`config.mk`:
```
export PLATFORM = ihp-sg13g2
export DESIGN_NAME = instr_fetch_seq
export DESIGN_NICKNAME = d
export VERILOG_FILES = /design/src/rtl/instr_fetch_seq_pkg.sv /design/src/rtl/instr_fetch_seq_dff8bit.sv /design/src/rtl/instr_fetch_seq.sv
export SDC_FILE = /design/constraint.sdc
export NUM_CORES = 1
export LEC_CHECK = 0
export BUFFER_PORTS_ARGS = -buffer_cell sg13g2_buf_2
export CAP_MARGIN = 20
export CORE_MARGIN = 24
export CORE_UTILIZATION = 59
export CTS_CLUSTER_DIAMETER = 120
export DETAILED_ROUTE_END_ITERATION = 16
export PLACE_DENSITY = 0.87
export REMOVE_ABC_BUFFERS = 1
export SLEW_MARGIN = 20
export SYNTH_ARGS = -nofsm -noshare
export SYNTH_HDL_FRONTEND = slang
export SYNTH_SLANG_ARGS = --single-unit
```
`constraint.sdc`:
```
create_clock -name clk -period 1.9 [get_ports clk]
set_input_delay 0.38 -clock clk [delete_from_list [all_inputs] [get_ports clk]]
set_output_delay 0.38 -clock clk [all_outputs]
set_load 0.01 [all_outputs]
```
`src/rtl/instr_fetch_seq_pkg.sv`:
```
// Shared state encodings and counter sizing for the byte-serial instruction fetch sequencer.
package instr_fetch_seq_pkg;

  typedef enum logic [1:0] {
    S_IDLE  = 2'd0,
    S_ISSUE = 2'd1,
    S_DRAIN = 2'd2
  } state_e;

  // Byte index counters only ever need to address NBYTES lanes.
  function automatic int cnt_width(input int nbytes);
    return (nbytes < 2) ? 1 : $clog2(nbytes);
  endfunction

endpackage

```
`src/rtl/instr_fetch_seq_dff8bit.sv`:
```
// dff8bit: one instruction byte lane, loads d_i when en_i is high, clears on synchronous rst.
module dff8bit (
  input  logic       clk,
  input  logic       rst,
  input  logic       en_i,
  input  logic [7:0] d_i,
  output logic [7:0] q_o
);

  always_ff @(posedge clk) begin
    if (rst) begin
      q_o <= 8'h00;
    end else if (en_i) begin
      q_o <= d_i;
    end
  end

endmodule

```
`src/rtl/instr_fetch_seq.sv`:
```
// instr_fetch_seq: reads NBYTES bytes from base_addr into instr; done NBYTES+2 cycles after start, start ignored while busy.
// INSTR_FETCH_BIG_ENDIAN_EN puts the first byte in the MSB lane; otherwise little-endian.
module instr_fetch_seq
  import instr_fetch_seq_pkg::*;
#(
  parameter int ADDR_W = 8,
  parameter int NBYTES = 4
) (
  input  logic                  clk,
  input  logic                  rst,
  input  logic                  start,
  input  logic [ADDR_W-1:0]     base_addr,
  output logic                  mem_rd,
  output logic [ADDR_W-1:0]     mem_addr,
  input  logic [7:0]            mem_rdata,
  output logic                  busy,
  output logic                  done,
  output logic [8*NBYTES-1:0]   instr
);

  localparam int CNT_W = cnt_width(NBYTES);
  localparam logic [CNT_W-1:0] LAST_IDX = CNT_W'(NBYTES - 1);

  state_e              state_q, state_d;
  logic [ADDR_W-1:0]   base_q, base_d;
  logic [ADDR_W-1:0]   mem_addr_q, mem_addr_d;
  logic [CNT_W-1:0]    issue_idx_q, issue_idx_d;
  logic [CNT_W-1:0]    cap_idx_q, cap_idx_d;
  logic                mem_rd_q, mem_rd_d;
  logic                busy_q, busy_d;
  logic                done_q, done_d;
  logic                cap_vld_q, cap_vld_d;
  logic [CNT_W-1:0]    lane_sel;
  logic [NBYTES-1:0]   lane_en;

  always_comb begin
    state_d     = state_q;
    base_d      = base_q;
    mem_addr_d  = mem_addr_q;
    issue_idx_d = issue_idx_q;
    mem_rd_d    = mem_rd_q;
    busy_d      = busy_q;
    done_d      = 1'b0;
    // Read data returns one cycle after its strobe, so capture trails issue by one.
    cap_vld_d   = mem_rd_q;
    cap_idx_d   = cap_vld_q ? cap_idx_q + CNT_W'(1) : cap_idx_q;

    case (state_q)
      S_IDLE: begin
        if (start) begin
          base_d      = base_addr;
          issue_idx_d = '0;
          cap_idx_d   = '0;
          mem_rd_d    = 1'b1;
          mem_addr_d  = base_addr;
          busy_d      = 1'b1;
          state_d     = S_ISSUE;
        end
      end
      S_ISSUE: begin
        if (issue_idx_q == LAST_IDX) begin
          mem_rd_d = 1'b0;
          state_d  = S_DRAIN;
        end else begin
          issue_idx_d = issue_idx_q + CNT_W'(1);
          mem_addr_d  = base_q + ADDR_W'(issue_idx_q) + ADDR_W'(1);
        end
      end
      S_DRAIN: begin
        busy_d  = 1'b0;
        done_d  = 1'b1;
        state_d = S_IDLE;
      end
      default: begin
        mem_rd_d = 1'b0;
        busy_d   = 1'b0;
        state_d  = S_IDLE;
      end
    endcase
  end

  always_ff @(posedge clk) begin
    if (rst) begin
      state_q     <= S_IDLE;
      base_q      <= '0;
      mem_addr_q  <= '0;
      issue_idx_q <= '0;
      cap_idx_q   <= '0;
      mem_rd_q    <= 1'b0;
      busy_q      <= 1'b0;
      done_q      <= 1'b0;
      cap_vld_q   <= 1'b0;
    end else begin
      state_q     <= state_d;
      base_q      <= base_d;
      mem_addr_q  <= mem_addr_d;
      issue_idx_q <= issue_idx_d;
      cap_idx_q   <= cap_idx_d;
      mem_rd_q    <= mem_rd_d;
      busy_q      <= busy_d;
      done_q      <= done_d;
      cap_vld_q   <= cap_vld_d;
    end
  end

`ifdef INSTR_FETCH_BIG_ENDIAN_EN
  assign lane_sel = LAST_IDX - cap_idx_q;
`else
  assign lane_sel = cap_idx_q;
`endif

  for (genvar g = 0; g < NBYTES; g++) begin : g_lane
    assign lane_en[g] = cap_vld_q && (lane_sel == CNT_W'(g));

    dff8bit u_lane (
      .clk  (clk),
      .rst  (rst),
      .en_i (lane_en[g]),
      .d_i  (mem_rdata),
      .q_o  (instr[8*g +: 8])
    );
  end

  assign mem_rd   = mem_rd_q;
  assign mem_addr = mem_addr_q;
  assign busy     = busy_q;
  assign done     = done_q;

endmodule

```
==> impl_metrics.json, run 1 <==
{
  "timing.hold.ws_ns": 0.232,
  "clock_latency_ns": 0.33,
  "fin_crit_sh": 0.653,
  "vdd_drop_max_v": 0.00502,
  "grt_first_pass_wirelength_um": 15800,
  "vias": 2371,
  "rows": 23,
  "violations": "fanout limit",
  "skew_ns": 0.00788,
  "start_util": 0.620,
  "grt-ovfl-total": 0,
  "routed_wl_um": 10400,
  "wirelength_metal2_um": 6100,
  "crit_path_end_kind": "flop",
  "htreeDepth": 4,
  "fin_nets": 450,
  "fillers": 355,
  "slew_viol_final": 0,
  "post-place-ws_ns": 0.660,
  "cts_max_path_buffers": 2,
  "final-hold-violation-count": 0,
  "ctsHoldBuffers": 0,
  "synth_ff_type": "dfrbpq_1",
  "synthTopCellsByArea": "dfrbpq_1 58%, nand2_1 14%, a21oi_1 9.0%",
  "via_per_inst": 5.45,
  "grt_antenna_before_repair": 0,
  "power_density_nw_per_um2": 457,
  "ios": 62,
  "r2r-start": "issue_idx_q[0]",
  "tap_cells": 0,
  "drc": 0,
  "syn-instance-count": 293,
  "ff2ff_setup_slack_ns": 0.66,
  "top_layer_used": "Metal4",
  "clock-sinks": 58,
  "drive_gt1_frac": 0.191,
  "chipWidth_um": 139,
  "gp_routability_congestion": 0.507,
  "cts_tree": "done",
  "yosysMostFrequentCell": "nand2_1",
  "core_um2": 7930,
  "crit_arrival_ns": 1.45,
  "cp-start-kind": "flop",
  "path_class": "reg -> reg",
  "synth.largest_area_cell": "dfrbpq_1",
  "dieArea_um2": 19400,
  "yosysUniqueCellTypes": 31,
  "first_pass_iters": 4,
  "grtUsageTotal": 0.0754,
  "worstMarginPinSlew_ns": 0.360,
  "leakage_nw": 137,
  "setup_slack_ns": 0.659,
  "numCtsBuffers": 17,
  "synth_top_area_frac": 0.578,
  "syn_area_um2": 4920,
  "critical_path.endpoint": "mem_addr[6]",
  "cp_max_fo": 7,
  "fmax_mhz": 806,
  "wl_metal4_um": 369,
  "maxCapViolCount": 0,
  "ctsRootBufferMaster": "buf_4",
  "portBuffers": 61,
  "ys_top_cells_by_count": "94 x nand2_1, 58 x dfrbpq_1, 49 x a21oi_1",
  "finalSetupViolations": 0,
  "drv_fanout": 1,
  "setup_tns_ns": 0,
  "hpwl_um": 8100,
  "drt-initial-drc-count": 186,
  "drtAntennaViolNets": 0,
  "diodes": 0,
  "min_period_ns": 1.24,
  "startpoint": "issue_idx_q[0]",
  "slew_headroom": 0.857,
  "clkTransAtPathRegs_ns": 0.03,
  "fp.dieH_um": 139,
  "grt_max_degree": 17,
  "hp-class": "in -> reg",
  "routedWlPerCell_um": 23.8,
  "r2r-end": "mem_addr[6]",
  "syn_to_final_growth_pct": 27.3,
  "reg2regPathDepth": 5,
  "yosysWarnings": 1,
  "grt_setup_unrepaired": "false",
  "yosysSeqAreaShare": 0.578,
  "ys_ff_latch": 58,
  "post-cts-setup-buffers": 0,
  "status": "complete, but fails checks",
  "wl_metal3_um": 3890,
  "synth.avg_cell_area_um2": 16.8,
  "ctsResizeCount": 0,
  "required_ns": 2.11,
  "grt_pass1_vias": 2347
}
==> final cells by class <==
cell class,count,area (µm²),share of cell area
clock inverter,6,32.7,0.00522
clock buffer,17,392,0.0626
timing repair buffer,78,677,0.108
multi-input combinational,215,1880,0.300
tie,58,421,0.0672
inverter,3,18.1,0.00290
sequential,58,2840,0.454
==> through the flow <==
stage	util	instances	instance area, µm²	power [mW]
after floorplan	-	334	5160	1.80
after global placement	0.736	412	5840	1.87
after detailed placement	0.736	412	5840	1.88
after CTS	0.790	435	6260	2.87
after global routing	0.790	435	6260	2.95
final	0.790	435	6260	2.86
==> critical path: stages (launching register included) <==
cell and delay [ns]:
dfrbpq_1 0.26, nor2_2 0.07, o21ai_1 0.31, and3_1 0.23, xor2_1 0.14, a21o_1 0.12
==> worst min path at each step <==
stage                              to  cells after the start  slack (ns)          from
after global routing        base_q[7]                      3        0.20  base_addr[7]
after floorplan             base_q[3]                      2        0.28     base_q[3]
after detailed placement    cap_vld_q                      1        0.29        mem_rd
final                       base_q[7]                      3        0.23  base_addr[7]
after global placement    mem_addr[3]                      2        0.28   mem_addr[3]
after CTS                   base_q[7]                      3        0.21  base_addr[7]
==> flip-flops by register name, summed over array words and instances, names as in the netlist <==
| register | flops |
|---|---|
| g_lane.u_lane.q_o | 32 |
| base_q | 8 |
| mem_addr | 8 |
| cap_idx_q | 2 |
| issue_idx_q | 2 |
| state_q | 2 |
| busy | 1 |
| cap_vld_q | 1 |
| done | 1 |
| mem_rd | 1 |
==> where the power goes <==
part           switching [mW]  internal, mW  total (mW)
Sequential             0.0178          1.70        1.72
Clock                   0.351         0.642       0.993
Combinational          0.0963        0.0563       0.153
Total                   0.465          2.40        2.86
==> routing by layer <==
layer | global-route usage | vias up
Metal1 | - | 1242
Metal2 | 0.212 | 1060
Metal3 | 0.102 | 69
Metal4 | 0 | 0
Metal5 | 0 | -
==> cells in the final DEF, fill, tap and decap left out <==
master	n
nor3_1	7
inv_1	8
dfrbpq_1	58
xor2_1	3
nor3_2	1
nor2_2	1
buf_8	16
a22oi_1	2
nand2_1	94
o21ai_1	11
nor2b_1	5
buf_4	1
buf_2	61
or3_2	1
nand2b_1	2
inv_2	1
and3_1	4
a21oi_1	49
mux2_1	1
or3_1	1
a221oi_1	1
nor4_1	1
tiehi	58
xnor2_1	4
nand4_1	3
buf_1	17
a21o_1	4
or2_1	2
nor2_1	8
nor2b_2	1
nand3_1	3
and2_1	6
==> cell families (layout without fill, tap and decap cells) <==
logic type | count (synthesis) | after routing | share of synthesized area
xor+xnor | 7 | 7 | 0.0207
buf+inv | 19 | 104 | 0.0387
mux | 1 | 1 | 0.00369
other cells | 1 | 58 | 0.00148
simple gates | 140 | 140 | 0.229
flops | 58 | 58 | 0.578
compound gates | 67 | 67 | 0.128
(Power assumes the default switching activity.)
==> run 2, diff against run 1 <==
- CORE_UTILIZATION: 59 -> 49
- PLACE_DENSITY: 0.87 -> 0.77
- clock period: 1.9 -> 1 ns (I/O delays scaled with it)
==> run 2 against run 1 <==
Net effect: the run still ends with fanout limit unresolved; final cell count up 6.9%; non-clock buffer count up 30; worst hold slack worse by 0.19 ns; register-to-register slack worse by 0.65 ns; combinational power up 120%; sequential power up 90%; sequential cell count unchanged; via count up 2.3%; design area up 5.1%; critical path depth unchanged; maximum frequency up 26%; largest cell class unchanged.
==> impl_metrics.json, run 2 (synthesized netlist as in run 1, its figures left out) <==
{
  "grt_first_pass_wirelength_um": 15800,
  "slew_viol_final": 0,
  "hpwl_um": 8070,
  "fp.dieH_um": 148,
  "grt_pass1_vias": 2473,
  "crit_path_end_kind": "flop",
  "final-hold-violation-count": 0,
  "clkTransAtPathRegs_ns": 0.03,
  "clock-sinks": 58,
  "vias": 2426,
  "worstMarginPinSlew_ns": 0.193,
  "maxCapViolCount": 0,
  "cts_max_path_buffers": 2,
  "portBuffers": 61,
  "dieArea_um2": 22000,
  "crit_arrival_ns": 1.20,
  "syn_to_final_growth_pct": 33.8,
  "final_cell_mix": "94 x nand2_1, 72 x buf_2, 58 x tiehi",
  "crit_chain": "buf_2, and3_1, or3_2, nor3_2, a21o_1",
  "grt_antenna_before_repair": 0,
  "setup_slack_ns": 0.0119,
  "drive_gt1_frac": 0.232,
  "violations": "fanout limit",
  "fin_crit_sh": 0.988,
  "min_period_ns": 0.988,
  "cp_max_fo": 8,
  "skew_ns": 0.00304,
  "ctsHoldBuffers": 0,
  "cpPeakStageDelay_ns": 0.25,
  "setup_tns_ns": 0,
  "drtAntennaViolNets": 0,
  "grt_setup_unrepaired": "true",
  "numCtsBuffers": 17,
  "layout_commonest_cell": "nand2_1",
  "drc": 0,
  "pwr-share-comb": 0.061,
  "p_seq_frac": 0.595,
  "p_sw_frac": 0.162,
  "grt-ovfl-total": 0,
  "crit_family": "simple AND/OR/NAND/NOR gates",
  "cp-start-kind": "flop",
  "chipWidth_um": 148,
  "routedWlPerCell_um": 21.9,
  "grtUsageTotal": 0.0665,
  "htreeDepth": 4,
  "rows": 25,
  "clkPwrFrac": 0.344,
  "post-place-ws_ns": -0.0184,
  "via_per_inst": 5.22,
  "grt_max_degree": 17,
  "ios": 62,
  "slew_headroom": 0.923,
  "fmax_mhz": 1010,
  "p_switching_uw": 889,
  "finalSetupViolations": 0,
  "core_um2": 9430,
  "largest_register_ffs": 32,
  "drv_fanout": 1,
  "power_density_nw_per_um2": 833,
  "leakage_nw": 213,
  "routed_wl_um": 10200,
  "status": "complete, but fails checks",
  "dpl.cell_count": 439,
  "fillers": 471,
  "clock_latency_ns": 0.33,
  "p_int_mw": 4.59,
  "gp_routability_congestion": 0.531,
  "vdd_drop_max_v": 0.0165,
  "cp_slowest_cell": "or3_2",
  "start_util": 0.521,
  "largest-register": "g_lane.u_lane.q_o",
  "ctsRootBufferMaster": "buf_4",
  "fin_nets": 480,
  "diodes": 0,
  "hp-class": "in -> reg",
  "drt-initial-drc-count": 199,
  "worst-path-buf-inv": 1,
  "tap_cells": 0,
  "required_ns": 1.21,
  "first_pass_iters": 4,
  "cts_tree": "done",
  "path_class": "reg -> reg",
  "stdcell_count": 465,
  "final_util": 0.698
}
run 2: cell count changes in the layout (fill, tap and decap cells not counted), moves of 3 or more:
cell,previous run,this run
buf_1,17,32
buf_2,61,72
dfrbpq_1,58,53
dfrbpq_2,0,5
buf_8,16,19
run 2: final timing paths:
kind / startpoint / to / slack [ns] / cells past startpoint
max reg2reg: issue_idx_q[0] / mem_addr[4] / 0.01 / 5
min reg2reg: mem_addr[7] / mem_addr[7] / 0.29 / 2
min: base_addr[1] / base_q[1] / 0.04 / 3
max: issue_idx_q[0] / mem_addr[4] / 0.01 / 5
run 2: final cells by class:
class                           count  area, µm²  share of cell area
Sequential cell                    58       2850               0.433
Clock inverter                      6       32.7             0.00496
Tie cell                           58        421              0.0639
Timing Repair Buffer              108        971               0.147
Multi-Input combinational cell    215       1900               0.288
Inverter                            3       18.1             0.00276
Clock buffer                       17        392              0.0595
run 2: timing repair:
action | 4_1_cts | 5_1_grt
cloned | 0 | 0
setup buffers | 1 | 2
gates resized for setup | 2 | 12
endpoints found under the setup margin | 5 | 19
pin swaps | 1 | 4
run 2: power by group through the flow:
stage / registers [mW] / logic [mW] / clock network (mW)
6_report: 3.26 / 0.334 / 1.89
5_1_grt: 3.27 / 0.374 / 2.05
4_1_cts: 3.26 / 0.329 / 1.92
3_5_place_dp: 3.29 / 0.325 / 0
3_3_place_gp: 3.28 / 0.319 / 0
2_1_floorplan: 3.29 / 0.132 / 0
run 2: stage by stage:
stage,cell area (µm²),power (mW),hold slack (ns)
4_1_cts,6540,5.51,0.0392
6_report,6580,5.48,0.0438
3_5_place_dp,6100,3.61,0.279
3_3_place_gp,6100,3.60,0.276
2_1_floorplan,5160,3.43,0.253
5_1_grt,6580,5.69,0.0308
run 2: worst reg2reg max path, stage by stage, from the launching register on:
cell and delay, ns:
dfrbpq_2 0.19, buf_2 0.08, and3_1 0.10, or3_2 0.25, nor3_2 0.12, a21o_1 0.12
run 2: metal layers:
layer   GRT usage  routed length, µm  vias up
Metal5          0                  0        -
Metal4    0.00105                476        0
Metal3     0.0984               4410       74
Metal2      0.175               5300     1044
Metal1          -                  -     1308
==> run 3, diff against run 2 <==
- SYNTH_HIERARCHICAL: default -> 1
- clock period: 1 -> 0.9 ns (I/O delays scaled with it)
==> run 3 against run 2 <==
Net effect: the run ends with fanout limit, setup timing unresolved; via count decreased by 1.8%; sequential cell count did not move; utilization down 1.4 points; total power grew 12%; die area rose by 2.0%; critical path type unchanged; largest power group unchanged.
==> impl_metrics.json, run 3 <==
{
  "tap_cells": 0,
  "timing.hold.ws_ns": 0.0311,
  "final_cell_mix": "71 x buf_2, 58 x tiehi, 56 x nand2_1",
  "wirelength_metal2_um": 5190,
  "routedWlPerCell_um": 20.2,
  "hpwl_um": 7620,
  "cp_max_fo": 5,
  "dieArea_um2": 22400,
  "skew_ns": 0.00427,
  "crit_path_end_kind": "flop",
  "grt_antenna_before_repair": 0,
  "clkTransAtPathRegs_ns": 0.03,
  "yosysWarnings": 7,
  "drtAntennaViolNets": 0,
  "ys_top_cells_by_count": "58 x dfrbpq_1, 57 x nand2_1, 52 x a21oi_1",
  "grtUsageTotal": 0.0623,
  "ios": 62,
  "dpl.cell_count": 446,
  "final_util": 0.683,
  "chipWidth_um": 150,
  "clock_latency_ns": 0.33,
  "required_ns": 1.10,
  "cts_max_path_buffers": 2,
  "power_density_nw_per_um2": 901,
  "layout_commonest_cell": "buf_2",
  "synth_ff_type": "dfrbpq_1",
  "stdcell_count": 476,
  "core_um2": 9950,
  "leakage_nw": 239,
  "cp-start-kind": "flop",
  "synth_top_area_frac": 0.561,
  "drt-initial-drc-count": 103,
  "path_class": "reg -> reg",
  "slew_viol_final": 0,
  "fmax_mhz": 1080,
  "clock-sinks": 58,
  "synth.largest_area_cell": "dfrbpq_1",
  "fin_nets": 491,
  "fin_crit_sh": 1.03,
  "maxCapViolCount": 0,
  "synth.avg_cell_area_um2": 17.1,
  "numCtsBuffers": 17,
  "setup_tns_ns": -0.0274,
  "crit_arrival_ns": 1.13,
  "yosysUniqueCellTypes": 30,
  "violations": "fanout limit, setup timing",
  "syn_area_um2": 5070,
  "drive_gt1_frac": 0.244,
  "largest-register": "g_lane.u_lane/q_o",
  "grt_first_pass_wirelength_um": 15500,
  "worstMarginPinSlew_ns": 0.190,
  "vias": 2382,
  "routed_wl_um": 9630,
  "grt_setup_unrepaired": "true",
  "grt_pass1_vias": 2512,
  "via_per_inst": 5.00,
  "fp.dieH_um": 150,
  "seqCellArea_um2": 2850,
  "largest_register_ffs": 32,
  "first_pass_iters": 5,
  "htreeDepth": 4,
  "portBuffers": 61,
  "slew_headroom": 0.924,
  "synthTopCellsByArea": "dfrbpq_1 56%, a21oi_1 9.3%, nand2_1 8.2%",
  "wl_metal3_um": 4330,
  "min_period_ns": 0.927,
  "vdd_drop_max_v": 0.00737,
  "grt_max_degree": 17,
  "yosysMostFrequentCell": "dfrbpq_1",
  "status": "complete, but fails checks",
  "grt-ovfl-total": 0,
  "hp-class": "in -> reg",
  "setup_slack_ns": -0.0274,
  "finalSetupViolations": 1,
  "ctsHoldBuffers": 0,
  "multi_input_area_um2": 1980,
  "fillers": 480,
  "yosysSeqAreaShare": 0.561,
  "syn-instance-count": 296,
  "diodes": 0,
  "ys_ff_latch": 58,
  "gp_routability_congestion": 0.513,
  "drv_fanout": 1,
  "cts_tree": "done",
  "start_util": 0.509,
  "syn_to_final_growth_pct": 34.3,
  "drc": 0,
  "rows": 26,
  "wl_metal4_um": 116,
  "ctsRootBufferMaster": "buf_4",
  "final-hold-violation-count": 0
}
run 3: routing by layer:
| metal | global-route usage | part of all wire |
|---|---|---|
| Metal2 | 0.155 | 0.54 |
| Metal5 | 0 | 0 |
| Metal4 | 0 | 0.012 |
| Metal3 | 0.100 | 0.45 |
run 3: logic make-up after synthesis:
| kind of cell | share of synthesized area |
|---|---|
| compound gates | 0.130 |
| xor+xnor | 0.0201 |
| buf+inv | 0.0527 |
| flops | 0.561 |
| other cells | 0.00716 |
| simple gates | 0.230 |
run 3: what timing repair did:
item,CTS,global route
endpoints found under the setup margin,14,41
resized for setup,10,16
endpoints found under the hold margin,0,0
setup buffers,7,1
pin swaps,7,5
run 3: path summary, 6_finish.rpt:
check | start | endpoint | slack (ns) | depth (start not counted)
worst min-delay path | base_addr[1] | base_q[1] | 0.03 | 3
worst max-delay path | state_q[0] | mem_addr[7] | -0.03 | 6
worst max register to register | state_q[0] | mem_addr[7] | -0.03 | 6
worst min register to register | g_lane[3].u_lane/q_o[1] | g_lane[3].u_lane/q_o[1] | 0.30 | 2
run 3: per-stage QoR:
stage | area [µm²] | worst slack [ns] | power, mW
2_1_floorplan | 5220 | -0.236 | 3.82
3_3_place_gp | 6200 | -0.0301 | 4.00
3_5_place_dp | 6200 | -0.0802 | 4.01
4_1_cts | 6730 | -0.00611 | 6.15
5_1_grt | 6800 | -0.0770 | 6.35
6_report | 6800 | -0.0274 | 6.13
run 3: final cells by class:
type                       count  share of cell area
multi-input combinational    213               0.291
clock buffer                  17              0.0576
tie                           58              0.0619
sequential                    58               0.419
clock inverter                 6             0.00480
inverter                       7             0.00560
timing repair buffer         117               0.160
run 3: power breakdown:
| part | switching [mW] | internal (mW) |
|---|---|---|
| Sequential | 0.0363 | 3.59 |
| Clock | 0.758 | 1.36 |
| Combinational | 0.208 | 0.180 |
| Total | 1.00 | 5.12 |
run 3: worst max-delay path, stage by stage (launching register included):
cell and delay, ns:
dfrbpq_2 0.21, buf_2 0.10, nor2b_2 0.13, and4_1 0.17, a221oi_1 0.04, or2_1 0.12
o21ai_1 0.03
